This run uses the IHP SG13G2 PDK with a modified .lib file. The gates' delay, capacitance and power values were changed, so the results differ from those of the original IHP SG13G2. The other PDK files (.lef, .gds, wire RC) are unchanged.

==> src/rtl/dfr_sequencer.sv <==
// ---------------------------------------------------------------------------
// dfr_sequencer
//   Sequences a virtual-node delay-line reservoir over one run of input
//   samples. For each accepted sample it visits VIRTUAL_NODES node slots. In
//   each slot it forms (sample * mask[node]) >>> FRAC_BITS plus the delayed
//   feedback from the reservoir tail, saturates the result, drives it to the
//   reservoir and publishes it on a valid/ready state stream.
//
// Optional feature (compile-time macro DFR_FB_SCALE_EN):
//   defined   : feedback = res_dout >>> fb_shift, with fb_shift captured when
//               a start is accepted and held for the whole run
//   undefined : feedback = res_dout, and the fb_shift port is ignored
//
// Ports:
//   clk, rst           clock, asynchronous active-high reset
//   start, num_samples run start pulse and sample count (honoured in IDLE only)
//   mask_we/addr/data  mask table write port (honoured in IDLE only)
//   fb_shift           feedback attenuation shift (DFR_FB_SCALE_EN only)
//   in_valid/ready/data      input sample handshake
//   res_din/en/clr, res_dout reservoir interface (write value, shift, clear, tail)
//   out_valid/ready/data/node/last  state stream to the readout
//   busy, done         run status and one-cycle completion pulse
// ---------------------------------------------------------------------------
module dfr_sequencer #(
  parameter int VIRTUAL_NODES    = 10,
  parameter int DATA_WIDTH       = 32,
  parameter int MASK_WIDTH       = 16,
  parameter int FRAC_BITS        = 8,
  parameter int SAMPLE_CNT_WIDTH = 16,
  localparam int AW              = $clog2(VIRTUAL_NODES)
) (
  input  logic                        clk,
  input  logic                        rst,
  input  logic                        start,
  input  logic [SAMPLE_CNT_WIDTH-1:0] num_samples,
  input  logic                        mask_we,
  input  logic [AW-1:0]               mask_addr,
  input  logic [MASK_WIDTH-1:0]       mask_data,
  input  logic [3:0]                  fb_shift,
  input  logic                        in_valid,
  output logic                        in_ready,
  input  logic [DATA_WIDTH-1:0]       in_data,
  output logic [DATA_WIDTH-1:0]       res_din,
  output logic                        res_en,
  output logic                        res_clr,
  input  logic [DATA_WIDTH-1:0]       res_dout,
  output logic                        out_valid,
  input  logic                        out_ready,
  output logic [DATA_WIDTH-1:0]       out_data,
  output logic [AW-1:0]               out_node,
  output logic                        out_last,
  output logic                        busy,
  output logic                        done
);

  localparam int PW = DATA_WIDTH + MASK_WIDTH;
  localparam int SW = PW + 1;
  localparam logic [AW-1:0] LAST_NODE  = AW'(VIRTUAL_NODES - 1);
  localparam logic [AW:0]   NODE_COUNT = (AW + 1)'(VIRTUAL_NODES);

  typedef enum logic [2:0] {
    S_IDLE    = 3'd0,
    S_CLEAR   = 3'd1,
    S_WAIT_IN = 3'd2,
    S_STEP    = 3'd3,
    S_DRAIN   = 3'd4
  } state_t;

  state_t state, next_state;

  logic [MASK_WIDTH-1:0]       mask_tab [VIRTUAL_NODES];
  logic [DATA_WIDTH-1:0]       in_sample;
  logic [AW-1:0]               node_idx;
  logic [SAMPLE_CNT_WIDTH-1:0] sample_cnt;
  logic [SAMPLE_CNT_WIDTH-1:0] sample_total;
  logic                        last_node;
  logic                        last_sample;
  logic                        fire;

  logic [MASK_WIDTH-1:0]        mask_sel;
  logic signed [PW-1:0]         sample_ext;
  logic signed [PW-1:0]         mask_ext;
  logic signed [PW-1:0]         prod_full;
  logic signed [PW-1:0]         prod;
  logic signed [DATA_WIDTH-1:0] fb_raw;
  logic signed [DATA_WIDTH-1:0] fb_val;
  logic signed [SW-1:0]         sum;
  logic [SW-DATA_WIDTH:0]       sum_upper;

`ifdef DFR_FB_SCALE_EN
  logic [3:0] fb_shift_q;
`else
  logic unused_fb_shift;
  assign unused_fb_shift = ^fb_shift;
`endif

  assign last_node   = (node_idx == LAST_NODE);
  assign last_sample = (sample_cnt == (sample_total - SAMPLE_CNT_WIDTH'(1'b1)));
  // A new node can be published when the output register is empty or being drained.
  assign fire        = !out_valid || out_ready;
  assign busy        = (state != S_IDLE);
  assign mask_sel    = mask_tab[node_idx];

  // Node arithmetic: scaled masked input plus feedback, saturated to DATA_WIDTH.
  always_comb begin
    sample_ext = {{MASK_WIDTH{in_sample[DATA_WIDTH-1]}}, in_sample};
    mask_ext   = {{DATA_WIDTH{mask_sel[MASK_WIDTH-1]}}, mask_sel};
    prod_full  = sample_ext * mask_ext;
    prod       = prod_full >>> FRAC_BITS;
`ifdef DFR_FB_SCALE_EN
    fb_raw     = $signed(res_dout) >>> fb_shift_q;
`else
    fb_raw     = $signed(res_dout);
`endif
    // The reservoir was just cleared, so the first sample carries no feedback.
    if (sample_cnt == '0) begin
      fb_val = '0;
    end else begin
      fb_val = fb_raw;
    end
    sum = {{(SW - PW){prod[PW-1]}}, prod}
        + {{(SW - DATA_WIDTH){fb_val[DATA_WIDTH-1]}}, fb_val};
    // All bits from the DATA_WIDTH sign position upward must agree to fit.
    sum_upper = sum[SW-1:DATA_WIDTH-1];
    if ((&sum_upper) || !(|sum_upper)) begin
      res_din = sum[DATA_WIDTH-1:0];
    end else if (sum[SW-1]) begin
      res_din = {1'b1, {(DATA_WIDTH - 1){1'b0}}};
    end else begin
      res_din = {1'b0, {(DATA_WIDTH - 1){1'b1}}};
    end
  end

  // State register.
  always_ff @(posedge clk or posedge rst) begin
    if (rst) begin
      state <= S_IDLE;
    end else begin
      state <= next_state;
    end
  end

  // Next-state logic and state-decoded strobes.
  always_comb begin
    next_state = state;
    in_ready   = 1'b0;
    res_en     = 1'b0;
    res_clr    = 1'b0;
    case (state)
      S_IDLE: begin
        if (start && (num_samples != '0)) begin
          next_state = S_CLEAR;
        end else begin
          next_state = S_IDLE;
        end
      end
      S_CLEAR: begin
        res_clr    = 1'b1;
        next_state = S_WAIT_IN;
      end
      S_WAIT_IN: begin
        in_ready = 1'b1;
        if (in_valid) begin
          next_state = S_STEP;
        end else begin
          next_state = S_WAIT_IN;
        end
      end
      S_STEP: begin
        if (fire) begin
          res_en = 1'b1;
          if (last_node && last_sample) begin
            next_state = S_DRAIN;
          end else if (last_node) begin
            next_state = S_WAIT_IN;
          end else begin
            next_state = S_STEP;
          end
        end else begin
          next_state = S_STEP;
        end
      end
      S_DRAIN: begin
        if (out_valid && out_ready) begin
          next_state = S_IDLE;
        end else begin
          next_state = S_DRAIN;
        end
      end
      default: begin
        next_state = S_IDLE;
      end
    endcase
  end

  // Mask table: writable only while idle, out-of-range addresses dropped.
  always_ff @(posedge clk or posedge rst) begin
    if (rst) begin
      for (int i = 0; i < VIRTUAL_NODES; i++) begin
        mask_tab[i] <= '0;
      end
    end else if ((state == S_IDLE) && mask_we && ({1'b0, mask_addr} < NODE_COUNT)) begin
      mask_tab[mask_addr] <= mask_data;
    end
  end

  // Run control counters, sample capture and the registered output stream.
  always_ff @(posedge clk or posedge rst) begin
    if (rst) begin
      in_sample    <= '0;
      node_idx     <= '0;
      sample_cnt   <= '0;
      sample_total <= '0;
      out_valid    <= 1'b0;
      out_data     <= '0;
      out_node     <= '0;
      out_last     <= 1'b0;
      done         <= 1'b0;
`ifdef DFR_FB_SCALE_EN
      fb_shift_q   <= 4'd0;
`endif
    end else begin
      done <= 1'b0;
      case (state)
        S_IDLE: begin
          if (start) begin
            if (num_samples == '0) begin
              done <= 1'b1;
            end else begin
              sample_total <= num_samples;
              sample_cnt   <= '0;
`ifdef DFR_FB_SCALE_EN
              fb_shift_q   <= fb_shift;
`endif
            end
          end
        end
        S_WAIT_IN: begin
          if (in_valid) begin
            in_sample <= in_data;
            node_idx  <= '0;
          end
        end
        S_STEP: begin
          if (fire) begin
            node_idx <= node_idx + AW'(1'b1);
            if (last_node) begin
              sample_cnt <= sample_cnt + SAMPLE_CNT_WIDTH'(1'b1);
            end
          end
        end
        S_DRAIN: begin
          if (out_valid && out_ready) begin
            done <= 1'b1;
          end
        end
        default: begin
          done <= 1'b0;
        end
      endcase

      // A step refills the output register; otherwise acceptance empties it.
      if (res_en) begin
        out_data  <= res_din;
        out_node  <= node_idx;
        out_valid <= 1'b1;
        out_last  <= last_node && last_sample;
      end else if (out_ready) begin
        out_valid <= 1'b0;
        out_last  <= 1'b0;
      end
    end
  end

endmodule

==> config.mk <==
export PLATFORM = ihp-sg13g2
export DESIGN_NAME = dfr_sequencer
export DESIGN_NICKNAME = d
export VERILOG_FILES = /design/src/rtl/dfr_sequencer.sv
export SDC_FILE = /design/constraint.sdc
export NUM_CORES = 2
export LEC_CHECK = 0
export BUFFER_PORTS_ARGS = -buffer_cell sg13g2_buf_2
export CAP_MARGIN = 25
export CORE_ASPECT_RATIO = 1.25
export CORE_UTILIZATION = 50
export CTS_BUF_LIST = sg13g2_buf_2
export CTS_CLUSTER_DIAMETER = 200
export CTS_CLUSTER_SIZE = 4
export DETAILED_ROUTE_END_ITERATION = 12
export GPL_ROUTABILITY_DRIVEN = 0
export HOLD_SLACK_MARGIN = 0.06
export LIB_FILES = /design/modified/sg13g2_stdcell_typ_1p20V_25C.lib
export PLACE_DENSITY_LB_ADDON = 0.15
export SYNTH_ARGS = -nofsm -noshare
export SYNTH_HDL_FRONTEND = slang
export SYNTH_SLANG_ARGS = --single-unit
==> constraint.sdc <==
create_clock -name clk -period 14.5 [get_ports clk]
set_input_delay 1.45 -clock clk [delete_from_list [all_inputs] [get_ports clk]]
set_output_delay 1.45 -clock clk [all_outputs]
set_load 0.05 [all_outputs]
==> ihp-sg13g2_excerpts/config.mk <==
# Excerpt of ihp-sg13g2/config.mk
# The design's config.mk overrides what is set with ?=.
export DONT_USE_CELLS += \
sg13g2_lgcp_1 \
sg13g2_sighold \
sg13g2_slgcp_1 \
sg13g2_dfrbp_2
export IO_PLACER_V ?= Metal2
export IO_PLACER_H ?= Metal3
export CORE_MARGIN ?= 17.5
export PLACE_DENSITY ?= 0.65
export MIN_ROUTING_LAYER    ?= Metal2
export MAX_ROUTING_LAYER    ?= Metal5
==> ihp-sg13g2_excerpts/tech.lef <==
# Excerpt of ihp-sg13g2/lef/sg13g2_tech.lef
LAYER Metal2
  TYPE ROUTING ;
  DIRECTION VERTICAL ;
  PITCH 0.48 ;
  WIDTH 0.20 ;
END Metal2
LAYER Metal3
  TYPE ROUTING ;
  DIRECTION HORIZONTAL ;
  PITCH 0.42 ;
  WIDTH 0.20 ;
END Metal3
LAYER Metal4
  TYPE ROUTING ;
  DIRECTION VERTICAL ;
  PITCH 0.48 ;
  WIDTH 0.20 ;
END Metal4
LAYER Metal5
  TYPE ROUTING ;
  DIRECTION HORIZONTAL ;
  PITCH 0.42 ;
  WIDTH 0.20 ;
END Metal5
# Excerpt of ihp-sg13g2/lef/sg13g2_stdcell.lef
SITE CoreSite
  CLASS CORE ;
  SIZE 0.48 BY 3.78 ;
END CoreSite
==> ihp-sg13g2_excerpts/setRC.tcl <==
# Excerpt of ihp-sg13g2/setRC.tcl
# Resistance in kohm and capacitance in pF, per um of wire. Final timing uses extracted values instead.
set_layer_rc -layer Metal2 -resistance 2.53519E-03 -capacitance 1.69121E-04
set_layer_rc -layer Metal3 -resistance 1.54329E-03 -capacitance 1.82832E-04
set_layer_rc -layer Metal4 -resistance 6.31424E-04 -capacitance 1.66454E-04
set_layer_rc -layer Metal5 -resistance 6.84051E-04 -capacitance 8.57431E-05
set_wire_rc -signal -resistance 2.07259E-03 -capacitance 1.73072E-04
set_wire_rc -clock -resistance 2.48603E-03 -capacitance 1.44812E-04
==> ihp-sg13g2_excerpts/modified/cells.lib <==
/* modified .lib: these are not the original PDK's values */
/* Excerpt of the modified library that the flow read. It holds, for a selection of cell families,
   the type with the most total area after synthesis. It also covers part of the worst setup path
   after synthesis. Delay tables are given for some arcs of that path, cut to the rows and columns
   near its slews and loads. Of an arc's conditions, only those that set its delay on the path are
   kept. The other tables are samples, cut to their first index points. Other cells, attributes and
   tables are omitted. */
/* /design/modified/sg13g2_stdcell_typ_1p20V_25C.lib (modified) */
library (sg13g2_stdcell_typ_1p20V_25C) {
  delay_model : table_lookup;
  capacitive_load_unit (1,pf);
  leakage_power_unit : "1pW";
  time_unit : "1ns";
  voltage_unit : "1V";
  nom_voltage : 1.2;
  power_lut_template (POWER_7x7ds1) {
    variable_1 : input_transition_time;
    variable_2 : total_output_net_capacitance;
  }
  lu_table_template (TIMING_DELAY_7x7ds1) {
    variable_1 : input_net_transition;
    variable_2 : total_output_net_capacitance;
  }
  power_lut_template (passive_POWER_7x1ds1) {
    variable_1 : input_transition_time;
  }
  cell (sg13g2_a21oi_1) {
    area : 9.072;
    cell_leakage_power : 170.571;
    pin (Y) {
      direction : "output";
      function : "!((A1*A2)+B1)";
    }
    pin (A1) {
      direction : "input";
      capacitance : 0.00397837;
      rise_capacitance : 0.00394141;
      fall_capacitance : 0.00401533;
    }
    pin (A2) {
      direction : "input";
      capacitance : 0.00402533;
      rise_capacitance : 0.00408648;
      fall_capacitance : 0.00396417;
    }
    pin (B1) {
      direction : "input";
      capacitance : 0.00379934;
      rise_capacitance : 0.00389242;
      fall_capacitance : 0.00370628;
    }
  }
  cell (sg13g2_a21oi_2) {
    area : 14.5152;
    pin (Y) {
      direction : "output";
      function : "!((A1*A2)+B1)";
      timing () {
        related_pin : "A1";
        timing_sense : negative_unate;
        timing_type : combinational;
        cell_rise (TIMING_DELAY_7x7ds1) {
          index_1 ("0.0186, 0.0966");
          index_2 ("0.001, 0.0468, 0.078");
          values ( \
            "0.0303093, 0.126749, 0.190991", \
            "0.0477815, 0.149734, 0.214303" \
          );
        }
      }
    }
    pin (A1) {
      direction : "input";
      capacitance : 0.00767321;
      rise_capacitance : 0.00760071;
      fall_capacitance : 0.00774571;
    }
    pin (A2) {
      direction : "input";
      capacitance : 0.00802597;
      rise_capacitance : 0.0081462;
      fall_capacitance : 0.00790574;
    }
    pin (B1) {
      direction : "input";
      capacitance : 0.00744495;
      rise_capacitance : 0.00763178;
      fall_capacitance : 0.0072581;
    }
  }
  cell (sg13g2_and2_1) {
    area : 9.072;
    cell_leakage_power : 147.243;
    pin (X) {
      direction : "output";
      function : "(A*B)";
    }
    pin (A) {
      direction : "input";
      capacitance : 0.00241543;
      rise_capacitance : 0.00241715;
      fall_capacitance : 0.0024137;
    }
    pin (B) {
      direction : "input";
      capacitance : 0.00240931;
      rise_capacitance : 0.00246002;
      fall_capacitance : 0.0023586;
    }
  }
  cell (sg13g2_and3_2) {
    area : 12.7008;
    pin (X) {
      direction : "output";
      function : "(A*B*C)";
      timing () {
        related_pin : "B";
        timing_sense : positive_unate;
        timing_type : combinational;
        cell_fall (TIMING_DELAY_7x7ds1) {
          index_1 ("0.0186, 0.0966, 0.174");
          index_2 ("0.001, 0.0468");
          values ( \
            "0.0579398, 0.106911", \
            "0.0875753, 0.137133", \
            "0.108764, 0.159856" \
          );
        }
      }
    }
    pin (A) {
      direction : "input";
      capacitance : 0.00242674;
      rise_capacitance : 0.00242319;
      fall_capacitance : 0.00243028;
    }
    pin (B) {
      direction : "input";
      capacitance : 0.00239776;
      rise_capacitance : 0.00244229;
      fall_capacitance : 0.00235324;
    }
    pin (C) {
      direction : "input";
      capacitance : 0.00240145;
      rise_capacitance : 0.00245666;
      fall_capacitance : 0.00234623;
    }
  }
  cell (sg13g2_buf_1) {
    area : 7.2576;
    cell_leakage_power : 90.4599;
    pin (X) {
      direction : "output";
      function : "A";
    }
    pin (A) {
      direction : "input";
      capacitance : 0.00276134;
      rise_capacitance : 0.00279713;
      fall_capacitance : 0.00272554;
    }
  }
  cell (sg13g2_buf_4) {
    area : 14.5152;
    pin (X) {
      direction : "output";
      function : "A";
      timing () {
        related_pin : "A";
        timing_sense : positive_unate;
        timing_type : combinational;
        cell_rise (TIMING_DELAY_7x7ds1) {
          index_1 ("0.0186, 0.0966, 0.174");
          index_2 ("0.001, 0.0936");
          values ( \
            "0.053147, 0.109854", \
            "0.0844215, 0.142015", \
            "0.106552, 0.166" \
          );
        }
      }
    }
    pin (A) {
      direction : "input";
      capacitance : 0.00451662;
      rise_capacitance : 0.00470822;
      fall_capacitance : 0.00432503;
    }
  }
  cell (sg13g2_dfrbpq_1) {
    area : 48.9888;
    cell_leakage_power : 428.833;
    pin (Q) {
      direction : "output";
      function : "IQ";
      timing () {
        related_pin : "CLK";
        timing_sense : non_unate;
        timing_type : rising_edge;
        cell_fall (TIMING_DELAY_7x7ds1) {
          index_1 ("0.0186, 0.0966");
          index_2 ("0.001, 0.0234");
          values ( \
            "0.160456, 0.217483", \
            "0.19957, 0.256727" \
          );
        }
      }
    }
    pin (CLK) {
      direction : "input";
      capacitance : 0.0025758;
      rise_capacitance : 0.0027615;
      fall_capacitance : 0.00235916;
      internal_power () {
        rise_power (passive_POWER_7x1ds1) {
          index_1 ("0.0186, 0.0966, 0.174");
          values ( \
            "0.0162388, 0.0156709, 0.0157097" \
          );
        }
      }
    }
    pin (D) {
      direction : "input";
      capacitance : 0.00132025;
      rise_capacitance : 0.00131086;
      fall_capacitance : 0.00132964;
    }
    pin (RESET_B) {
      direction : "input";
      capacitance : 0.00473059;
      rise_capacitance : 0.00473983;
      fall_capacitance : 0.00472289;
    }
    ff (IQ,IQN) {
      clear : "RESET_B'";
      clocked_on : "CLK";
      next_state : "D";
    }
  }
  cell (sg13g2_inv_1) {
    area : 5.4432;
    cell_leakage_power : 52.2927;
    pin (Y) {
      direction : "output";
      function : "!(A)";
    }
    pin (A) {
      direction : "input";
      capacitance : 0.00278143;
      rise_capacitance : 0.00283162;
      fall_capacitance : 0.00273124;
    }
  }
  cell (sg13g2_inv_2) {
    area : 7.2576;
    pin (Y) {
      direction : "output";
      function : "!(A)";
      timing () {
        related_pin : "A";
        timing_sense : negative_unate;
        timing_type : combinational;
        cell_rise (TIMING_DELAY_7x7ds1) {
          index_1 ("0.0186, 0.0966, 0.174");
          index_2 ("0.001, 0.0468");
          values ( \
            "0.0109079, 0.0514243", \
            "0.0205347, 0.0772968", \
            "0.0252092, 0.0976641" \
          );
        }
      }
    }
    pin (A) {
      direction : "input";
      capacitance : 0.00550463;
      rise_capacitance : 0.00560311;
      fall_capacitance : 0.00540615;
    }
  }
  cell (sg13g2_mux2_1) {
    area : 18.144;
    cell_leakage_power : 266.046;
    pin (X) {
      direction : "output";
      function : "(!S*A0)+(S*A1)";
    }
    pin (A0) {
      direction : "input";
      capacitance : 0.0025303;
      rise_capacitance : 0.00256894;
      fall_capacitance : 0.00249165;
    }
    pin (A1) {
      direction : "input";
      capacitance : 0.002625;
      rise_capacitance : 0.00266348;
      fall_capacitance : 0.00258651;
    }
    pin (S) {
      direction : "input";
      capacitance : 0.00459578;
      rise_capacitance : 0.0046379;
      fall_capacitance : 0.00455367;
    }
  }
  cell (sg13g2_mux4_1) {
    area : 38.1024;
    pin (X) {
      direction : "output";
      function : "(A0*(!S0*!S1))+(A1*(S0*!S1))+(A2*(!S0*S1))+(A3*(S0*S1))";
      timing () {
        related_pin : "S0";
        timing_sense : negative_unate;
        timing_type : combinational;
        when : "(A2 * !A3 * S1)";
        cell_rise (TIMING_DELAY_7x7ds1) {
          index_1 ("0.0186, 0.0966, 0.174");
          index_2 ("0.001, 0.0234");
          values ( \
            "0.138865, 0.202558", \
            "0.168333, 0.232283", \
            "0.188207, 0.251831" \
          );
        }
      }
    }
    pin (A0) {
      direction : "input";
      capacitance : 0.00253198;
      rise_capacitance : 0.00257155;
      fall_capacitance : 0.00249242;
    }
    pin (A1) {
      direction : "input";
      capacitance : 0.00251136;
      rise_capacitance : 0.0025485;
      fall_capacitance : 0.00247424;
    }
    pin (A2) {
      direction : "input";
      capacitance : 0.00253076;
      rise_capacitance : 0.00256875;
      fall_capacitance : 0.00249276;
    }
    pin (A3) {
      direction : "input";
      capacitance : 0.00258696;
      rise_capacitance : 0.00262388;
      fall_capacitance : 0.00255002;
    }
    pin (S0) {
      direction : "input";
      capacitance : 0.00750639;
      rise_capacitance : 0.0089459;
      fall_capacitance : 0.00606688;
    }
    pin (S1) {
      direction : "input";
      capacitance : 0.00456643;
      rise_capacitance : 0.0046167;
      fall_capacitance : 0.00451615;
    }
  }
  cell (sg13g2_nand2_1) {
    area : 7.2576;
    cell_leakage_power : 71.4961;
    pin (Y) {
      direction : "output";
      function : "!(A*B)";
    }
    pin (A) {
      direction : "input";
      capacitance : 0.00288593;
      rise_capacitance : 0.00292764;
      fall_capacitance : 0.00284422;
    }
    pin (B) {
      direction : "input";
      capacitance : 0.00297812;
      rise_capacitance : 0.00309603;
      fall_capacitance : 0.0028602;
    }
  }
  cell (sg13g2_nand4_1) {
    area : 10.8864;
    pin (Y) {
      direction : "output";
      function : "!(A*B*C*D)";
      timing () {
        related_pin : "D";
        timing_sense : negative_unate;
        timing_type : combinational;
        cell_fall (TIMING_DELAY_7x7ds1) {
          index_1 ("0.0186, 0.0966");
          index_2 ("0.001, 0.0234, 0.039");
          values ( \
            "0.0630468, 0.198276, 0.291414", \
            "0.0826834, 0.220389, 0.3138" \
          );
        }
      }
    }
    pin (A) {
      direction : "input";
      capacitance : 0.00287103;
      rise_capacitance : 0.00290247;
      fall_capacitance : 0.00283958;
    }
    pin (B) {
      direction : "input";
      capacitance : 0.00301034;
      rise_capacitance : 0.00310698;
      fall_capacitance : 0.00291369;
    }
    pin (C) {
      direction : "input";
      capacitance : 0.00302907;
      rise_capacitance : 0.00313842;
      fall_capacitance : 0.00291972;
    }
    pin (D) {
      direction : "input";
      capacitance : 0.00299934;
      rise_capacitance : 0.00312127;
      fall_capacitance : 0.00287742;
    }
  }
  cell (sg13g2_nor2_1) {
    area : 7.2576;
    cell_leakage_power : 134.336;
    pin (Y) {
      direction : "output";
      function : "!(A+B)";
    }
    pin (A) {
      direction : "input";
      capacitance : 0.00288865;
      rise_capacitance : 0.00286157;
      fall_capacitance : 0.00291572;
    }
    pin (B) {
      direction : "input";
      capacitance : 0.00277311;
      rise_capacitance : 0.00284313;
      fall_capacitance : 0.00270307;
    }
  }
  cell (sg13g2_nor3_2) {
    area : 16.3296;
    pin (Y) {
      direction : "output";
      function : "!(A+B+C)";
      timing () {
        related_pin : "A";
        timing_sense : negative_unate;
        timing_type : combinational;
        cell_rise (TIMING_DELAY_7x7ds1) {
          index_1 ("0.0186, 0.0966");
          index_2 ("0.001, 0.0468");
          values ( \
            "0.0537617, 0.211375", \
            "0.0730656, 0.232441" \
          );
        }
      }
    }
    pin (A) {
      direction : "input";
      capacitance : 0.00547171;
      rise_capacitance : 0.00540921;
      fall_capacitance : 0.0055342;
    }
    pin (B) {
      direction : "input";
      capacitance : 0.00546421;
      rise_capacitance : 0.00546264;
      fall_capacitance : 0.00546577;
    }
    pin (C) {
      direction : "input";
      capacitance : 0.00529326;
      rise_capacitance : 0.00545599;
      fall_capacitance : 0.00513051;
    }
  }
  cell (sg13g2_o21ai_1) {
    area : 9.072;
    cell_leakage_power : 172.23;
    pin (Y) {
      direction : "output";
      function : "!((A1+A2)*B1)";
      timing () {
        related_pin : "A1";
        timing_sense : negative_unate;
        timing_type : combinational;
        cell_rise (TIMING_DELAY_7x7ds1) {
          index_1 ("0.0186, 0.0966");
          index_2 ("0.001, 0.0234");
          values ( \
            "0.0534732, 0.178902", \
            "0.0762786, 0.204826" \
          );
        }
      }
      internal_power () {
        related_pin : "B1";
        rise_power (POWER_7x7ds1) {
          index_1 ("0.0186, 0.0966");
          index_2 ("0.001, 0.0234, 0.039");
          values ( \
            "0.00210589, 0.0027445, 0.00273502", \
            "0.00191518, 0.002451, 0.00249946" \
          );
        }
      }
    }
    pin (A1) {
      direction : "input";
      capacitance : 0.00313554;
      rise_capacitance : 0.00322169;
      fall_capacitance : 0.0030494;
    }
    pin (A2) {
      direction : "input";
      capacitance : 0.00310676;
      rise_capacitance : 0.00328061;
      fall_capacitance : 0.0029329;
    }
    pin (B1) {
      direction : "input";
      capacitance : 0.00298496;
      rise_capacitance : 0.00306865;
      fall_capacitance : 0.00290127;
    }
  }
  cell (sg13g2_or2_1) {
    area : 9.072;
    cell_leakage_power : 152.81;
    pin (X) {
      direction : "output";
      function : "(A+B)";
    }
    pin (A) {
      direction : "input";
      capacitance : 0.00278969;
      rise_capacitance : 0.00277901;
      fall_capacitance : 0.00280035;
    }
    pin (B) {
      direction : "input";
      capacitance : 0.00259575;
      rise_capacitance : 0.00265432;
      fall_capacitance : 0.00253716;
    }
  }
  cell (sg13g2_or3_2) {
    area : 14.5152;
    pin (X) {
      direction : "output";
      function : "(A+B+C)";
      timing () {
        related_pin : "C";
        timing_sense : positive_unate;
        timing_type : combinational;
        cell_fall (TIMING_DELAY_7x7ds1) {
          index_1 ("0.0186, 0.0966");
          index_2 ("0.001, 0.0468");
          values ( \
            "0.114777, 0.18584", \
            "0.138002, 0.208916" \
          );
        }
      }
    }
    pin (A) {
      direction : "input";
      capacitance : 0.00292183;
      rise_capacitance : 0.0029312;
      fall_capacitance : 0.00291245;
    }
    pin (B) {
      direction : "input";
      capacitance : 0.00284934;
      rise_capacitance : 0.00288865;
      fall_capacitance : 0.00281003;
    }
    pin (C) {
      direction : "input";
      capacitance : 0.00270828;
      rise_capacitance : 0.00281935;
      fall_capacitance : 0.00259721;
    }
  }
  cell (sg13g2_xnor2_1) {
    area : 14.5152;
    cell_leakage_power : 173.343;
    pin (Y) {
      direction : "output";
      function : "!(A^B)";
      timing () {
        related_pin : "A";
        timing_sense : non_unate;
        timing_type : combinational;
        cell_rise (TIMING_DELAY_7x7ds1) {
          index_1 ("0.0186, 0.0966");
          index_2 ("0.001, 0.0234");
          values ( \
            "0.0429729, 0.147268", \
            "0.0647309, 0.172681" \
          );
        }
      }
      internal_power () {
        related_pin : "B";
        rise_power (POWER_7x7ds1) {
          index_1 ("0.0186, 0.0966");
          index_2 ("0.001, 0.0234");
          values ( \
            "0.00715919, 0.00712944", \
            "0.00685572, 0.00699761" \
          );
        }
      }
    }
    pin (A) {
      direction : "input";
      capacitance : 0.00787051;
      rise_capacitance : 0.00791697;
      fall_capacitance : 0.00782404;
    }
    pin (B) {
      direction : "input";
      capacitance : 0.00712363;
      rise_capacitance : 0.00715345;
      fall_capacitance : 0.00709381;
    }
  }
}
Results with the modified .lib:
## Use of the excerpt's cells after synthesis

Cells by type:

| library cell | number | area (sq um) |
|---|---|---|
| dfrbpq_1 | 270 | 13227.0 |
| xnor2_1 | 729 | 10581.6 |
| o21ai_1 | 826 | 7493.5 |
| buf_1 | 787 | 5711.7 |
| nand2_1 | 773 | 5610.1 |
| mux2_1 | 287 | 5207.3 |
| nor2_1 | 502 | 3643.3 |
| a21oi_1 | 373 | 3383.9 |
| nand4_1 | 120 | 1306.4 |
| and2_1 | 142 | 1288.2 |
| or2_1 | 140 | 1270.1 |
| inv_1 | 174 | 947.1 |
| buf_4 | 50 | 725.8 |
| mux4_1 | 9 | 342.9 |
| a21oi_2 | 10 | 145.2 |
| nor3_2 | 3 | 49.0 |
| and3_2 | 2 | 25.4 |
| inv_2 | 2 | 14.5 |
| or3_2 | 1 | 14.5 |
| other types (22) | 1700 | 20171.5 |
| total | 6900 | 81158.9 |

## Slew, load and delay along the worst setup path after synthesis

OpenSTA, ideal clock, no wires.

| start of the path | value |
|---|---|
| path type | flip-flop to output port |
| launch clock arrival | 0.0000 ns |

Arcs:

| library cell | pins | edge in and out | slew at the input (ns) | fanout | load capacitance (pF) | cell delay (ns) | arrival at the output (ns) |
|---|---|---|---|---|---|---|---|
| dfrbpq_1 | CLK->Q | rise->fall | 0.0000 | 1 | 0.0103 | 0.1747 | 0.1747 |
| buf_8 | A->X | fall->fall | 0.0427 | 10 | 0.0550 | 0.0702 | 0.2450 |
| buf_16 | A->X | fall->fall | 0.0274 | 10 | 0.0588 | 0.0582 | 0.3032 |
| buf_8 | A->X | fall->fall | 0.0204 | 10 | 0.0472 | 0.0601 | 0.3633 |
| mux4_1 | S0->X | fall->rise | 0.0248 | 2 | 0.0057 | 0.1547 | 0.5180 |
| nor2_1 | B->Y | rise->fall | 0.0362 | 1 | 0.0055 | 0.0295 | 0.5475 |
| nor3_2 | A->Y | fall->rise | 0.0269 | 1 | 0.0047 | 0.0686 | 0.6161 |
| buf_4 | A->X | rise->rise | 0.0549 | 9 | 0.0277 | 0.0842 | 0.7003 |
| nand2b_1 | A_N->Y | rise->rise | 0.0343 | 1 | 0.0028 | 0.0487 | 0.7490 |
| buf_1 | A->X | rise->rise | 0.0259 | 6 | 0.0186 | 0.0783 | 0.8272 |
| buf_2 | A->X | rise->rise | 0.0635 | 10 | 0.0319 | 0.0940 | 0.9212 |
| nand4_1 | D->Y | rise->fall | 0.0569 | 1 | 0.0036 | 0.0888 | 1.0100 |
| [32 not listed] | -- | -- | -- | -- | -- | -- | -- |
| o21ai_1 | A2->Y | rise->fall | 0.0250 | 1 | 0.0031 | 0.0403 | 4.1452 |
| buf_2 | A->X | fall->fall | 0.0361 | 3 | 0.0142 | 0.0652 | 4.2105 |
| a21oi_2 | A1->Y | fall->rise | 0.0265 | 7 | 0.0220 | 0.0766 | 4.2871 |
| o21ai_1 | A2->Y | rise->fall | 0.0861 | 3 | 0.0117 | 0.0875 | 4.3746 |
| inv_2 | A->Y | fall->rise | 0.0746 | 3 | 0.0099 | 0.0280 | 4.4026 |
| a221oi_1 | A1->Y | rise->fall | 0.0230 | 1 | 0.0026 | 0.0430 | 4.4455 |
| or3_2 | C->X | fall->fall | 0.0459 | 3 | 0.0108 | 0.1381 | 4.5836 |
| and3_2 | B->X | fall->fall | 0.0415 | 1 | 0.0103 | 0.0766 | 4.6602 |
| buf_8 | A->X | fall->fall | 0.0247 | 4 | 0.0339 | 0.0582 | 4.7184 |
| buf_8 | A->X | fall->fall | 0.0213 | 10 | 0.0305 | 0.0560 | 4.7744 |
| o21ai_1 | A1->Y | fall->rise | 0.0203 | 2 | 0.0072 | 0.0885 | 4.8628 |
| nand2_1 | B->Y | rise->fall | 0.0859 | 1 | 0.0500 | 0.2047 | 5.0675 |

| at the end point | value |
|---|---|
| arrival | 5.0675 ns |
| data required time | 13.0500 ns |
| setup slack | 7.9825 ns |

Results with the modified .lib:
==> flow_metrics.env <==
export IMPL_portBuffers=180
export IMPL_end_kind="output port"
export IMPL_syn_cell_area_um2=81200
export IMPL_cts_resized=0
export IMPL_top_usage_layer="Metal2"
export IMPL_ys_warn_count=1
export IMPL_wirelength_um=195000
export IMPL_start_util_pct=50.5
export IMPL_vias=45100
export IMPL_grt_pass1_vias=42600
export IMPL_grt_pass1_wl_um=292000
export IMPL_synth_seq_cells=270
export IMPL_multi_input_area_um2=58700
export IMPL_startpoint_type="flip-flop"
export IMPL_fill_cells=10100
export IMPL_rrSetupSlack_ps=6430
export IMPL_worstSetupPathType="flip-flop to output port"
export IMPL_drive_above_1_share_pct=4.76
export IMPL_first_pass_iters=5
export IMPL_antenna_cells=0
export IMPL_skew_ps=90.5
export IMPL_cts_tree="built"
export IMPL_grt_max_degree=17
export IMPL_required_ps=13050
export IMPL_drv_fanout=1
export IMPL_dieWidth_um=395
export IMPL_ioPinCount=185
export IMPL_hold_violations=0
export IMPL_synth_cells=6900
export IMPL_root_buffer="buf_2"
export IMPL_fin_nets=6654
export IMPL_r2r_cells=47
export IMPL_die_area_um2=192000
export IMPL_cts_buffers=85
export IMPL_whs_ps=275
export IMPL_seqCellArea_um2=13200
export IMPL_cts_setup_buffers=0
export IMPL_syn_area_per_cell_um2=11.8
export IMPL_slew_headroom_pct=57.9
export IMPL_drv_cap=0
export IMPL_grt_ovfl_total=0
export IMPL_synth_top_area_share_pct=16.3
export IMPL_yosys_top_cells_area="dfrbpq_1, xnor2_1, o21ai_1, buf_1, nand2_1"
export IMPL_failed_checks="max-fanout violations"
export IMPL_synth_most_common_cell="o21ai_1"
export IMPL_synth_main_ff_cell="dfrbpq_1"
export IMPL_hpwlAfterDp_um=164000
export IMPL_grt_use_metal2_pct=31.0
export IMPL_die_h_um=485
export IMPL_routed_via_density=6.88
export IMPL_slowest_stage="nor4_1"
export IMPL_fin_tns_setup_ps=0
export IMPL_rsz0062_at_grt="no"
export IMPL_synth_common_cells="o21ai_1, buf_1, nand2_1"
export IMPL_placementRows=118
export IMPL_grt_use_metal3_pct=19.9
export IMPL_drv_slew=0
export IMPL_hold_class="flip-flop to flip-flop"
export IMPL_ctsHoldBuffers=0
export IMPL_cts_max_level=4
export IMPL_finalCritPeriodShare_pct=68.7
export IMPL_status="complete, but fails checks"
export IMPL_setup_viol_count_final=0
export IMPL_clock_sinks=270
export IMPL_use_metal4_pct=1.15
export IMPL_wire_per_inst_um=29.8
export IMPL_cp_endpoint="res_din[10]"
export IMPL_drcViolationCount=0
export IMPL_yosysSeqAreaShare_pct=16.3
export IMPL_synthDistinctLibCells=41
export IMPL_grt_antenna_before_repair=1
export IMPL_worstReg2RegEnd="out_data[10]$_DFFE_PP0P_"
export IMPL_arrival_ps=8510
export IMPL_clock_latency_ps=530
export IMPL_antenna_left=0
export IMPL_yosysTopAreaCell="dfrbpq_1"
export IMPL_drt_initial_drc_count=3347
export IMPL_synth_nets=7010
export IMPL_critical_path_max_fanout=8
export IMPL_area_delta_synth_final_pct=-3.83
export IMPL_cpPeakStageDelay_ps=820
export IMPL_max_slew_worst_pin_slew_ps=1060
export IMPL_coreArea_um2=161000
export IMPL_cts_path_max_buffers=3
export IMPL_fmax_ghz=0.100
export IMPL_n_tap_cell=0
export IMPL_r2r_start="node_idx[0]$_DFFE_PP0P_"
export IMPL_critical_path_startpoint="node_idx[0]$_DFFE_PP0P_"
export IMPL_grtUsageTotal_pct=12.8
export IMPL_min_period_ps=9960
export IMPL_cts_clk_slew_worst_paths_ps=40
flip-flops by register name, indices dropped and copies added (netlist names), 3 cells and up:
register,count
sample_cnt,16
node_idx,4
mask_tab,160
state,3
sample_total,16
out_node,4
out_data,32
in_sample,32
final cells by class:
class | instances | share of cell area (%)
clock inverter | 1 | 0.00930
multi-input combinational | 5471 | 75.2
timing repair buffer | 540 | 5.44
sequential | 270 | 16.9
clock buffer | 97 | 1.13
inverter | 176 | 1.23
kinds of logic after synthesis:
kind of cell / after synthesis / synth area share [%]
AND/OR/NAND/NOR: 2472 / 26.5
XOR/XNOR: 1021 / 18.3
multiplexers: 296 / 6.84
flip-flops: 270 / 16.3
AO/OA/AOI/OAI: 1682 / 20.8
buffers and inverters: 1159 / 11.3
per-layer routing:
metal / routed length [um] / vias to the layer above
Metal2: 96800 / 20800
Metal3: 83300 / 1678
Metal4: 15000 / 25
Metal5: 208 / -
Metal1: - / 22600
critical path: cells and delay by family (launching register included):
kind	cells	cell delay, ps
flip-flops	1	300
multiplexers	3	390
buffers and inverters	8	1160
XOR/XNOR	8	1440
AND/OR/NAND/NOR	16	2600
AO/OA/AOI/OAI	13	2140
cells in the final DEF, fill, tap and decap left out, types with 57 or more instances in the layout:
master / count
o21ai_1: 826
nand2_1: 773
xnor2_1: 729
nor2_1: 502
a21oi_1: 373
buf_1: 360
xor2_1: 292
mux2_1: 287
buf_2: 277
dfrbpq_1: 270
nand3_1: 226
a21o_1: 216
inv_1: 174
a22oi_1: 171
and2_1: 142
or2_1: 140
nor3_1: 128
nand4_1: 120
a221oi_1: 85
nand2b_1: 83
or3_1: 65
nor2b_1: 57
metrics by stage:
stage / instances / util [%] / setup slack, ps / area [um2]
6_report: 6555 / 48.6 / 4540 / 78100
5_1_grt: 6555 / 48.6 / 3760 / 78100
4_1_cts: 6555 / 48.6 / 4510 / 78100
3_5_place_dp: 6457 / 48.1 / 5060 / 77200
3_3_place_gp: 6457 / 48.1 / 5100 / 77200
2_1_floorplan: 6900 / - / 7980 / 81200
worst min-delay path by stage:
stage | start | endpoint | depth (start not counted) | slack, ps
3_5_place_dp | out_data[31]$_DFFE_PP0P_ | out_data[31]$_DFFE_PP0P_ | 2 | 270
6_report | out_data[26]$_DFFE_PP0P_ | out_data[26]$_DFFE_PP0P_ | 2 | 280
4_1_cts | out_data[27]$_DFFE_PP0P_ | out_data[27]$_DFFE_PP0P_ | 2 | 280
5_1_grt | out_data[16]$_DFFE_PP0P_ | out_data[16]$_DFFE_PP0P_ | 2 | 290
3_3_place_gp | out_data[31]$_DFFE_PP0P_ | out_data[31]$_DFFE_PP0P_ | 2 | 260
2_1_floorplan | sample_total[14]$_DFFE_PP0P_ | sample_total[14]$_DFFE_PP0P_ | 2 | 280
Power is not shown: default switching activity piles up to over one toggle a cycle in this logic, so the estimate is an artifact.
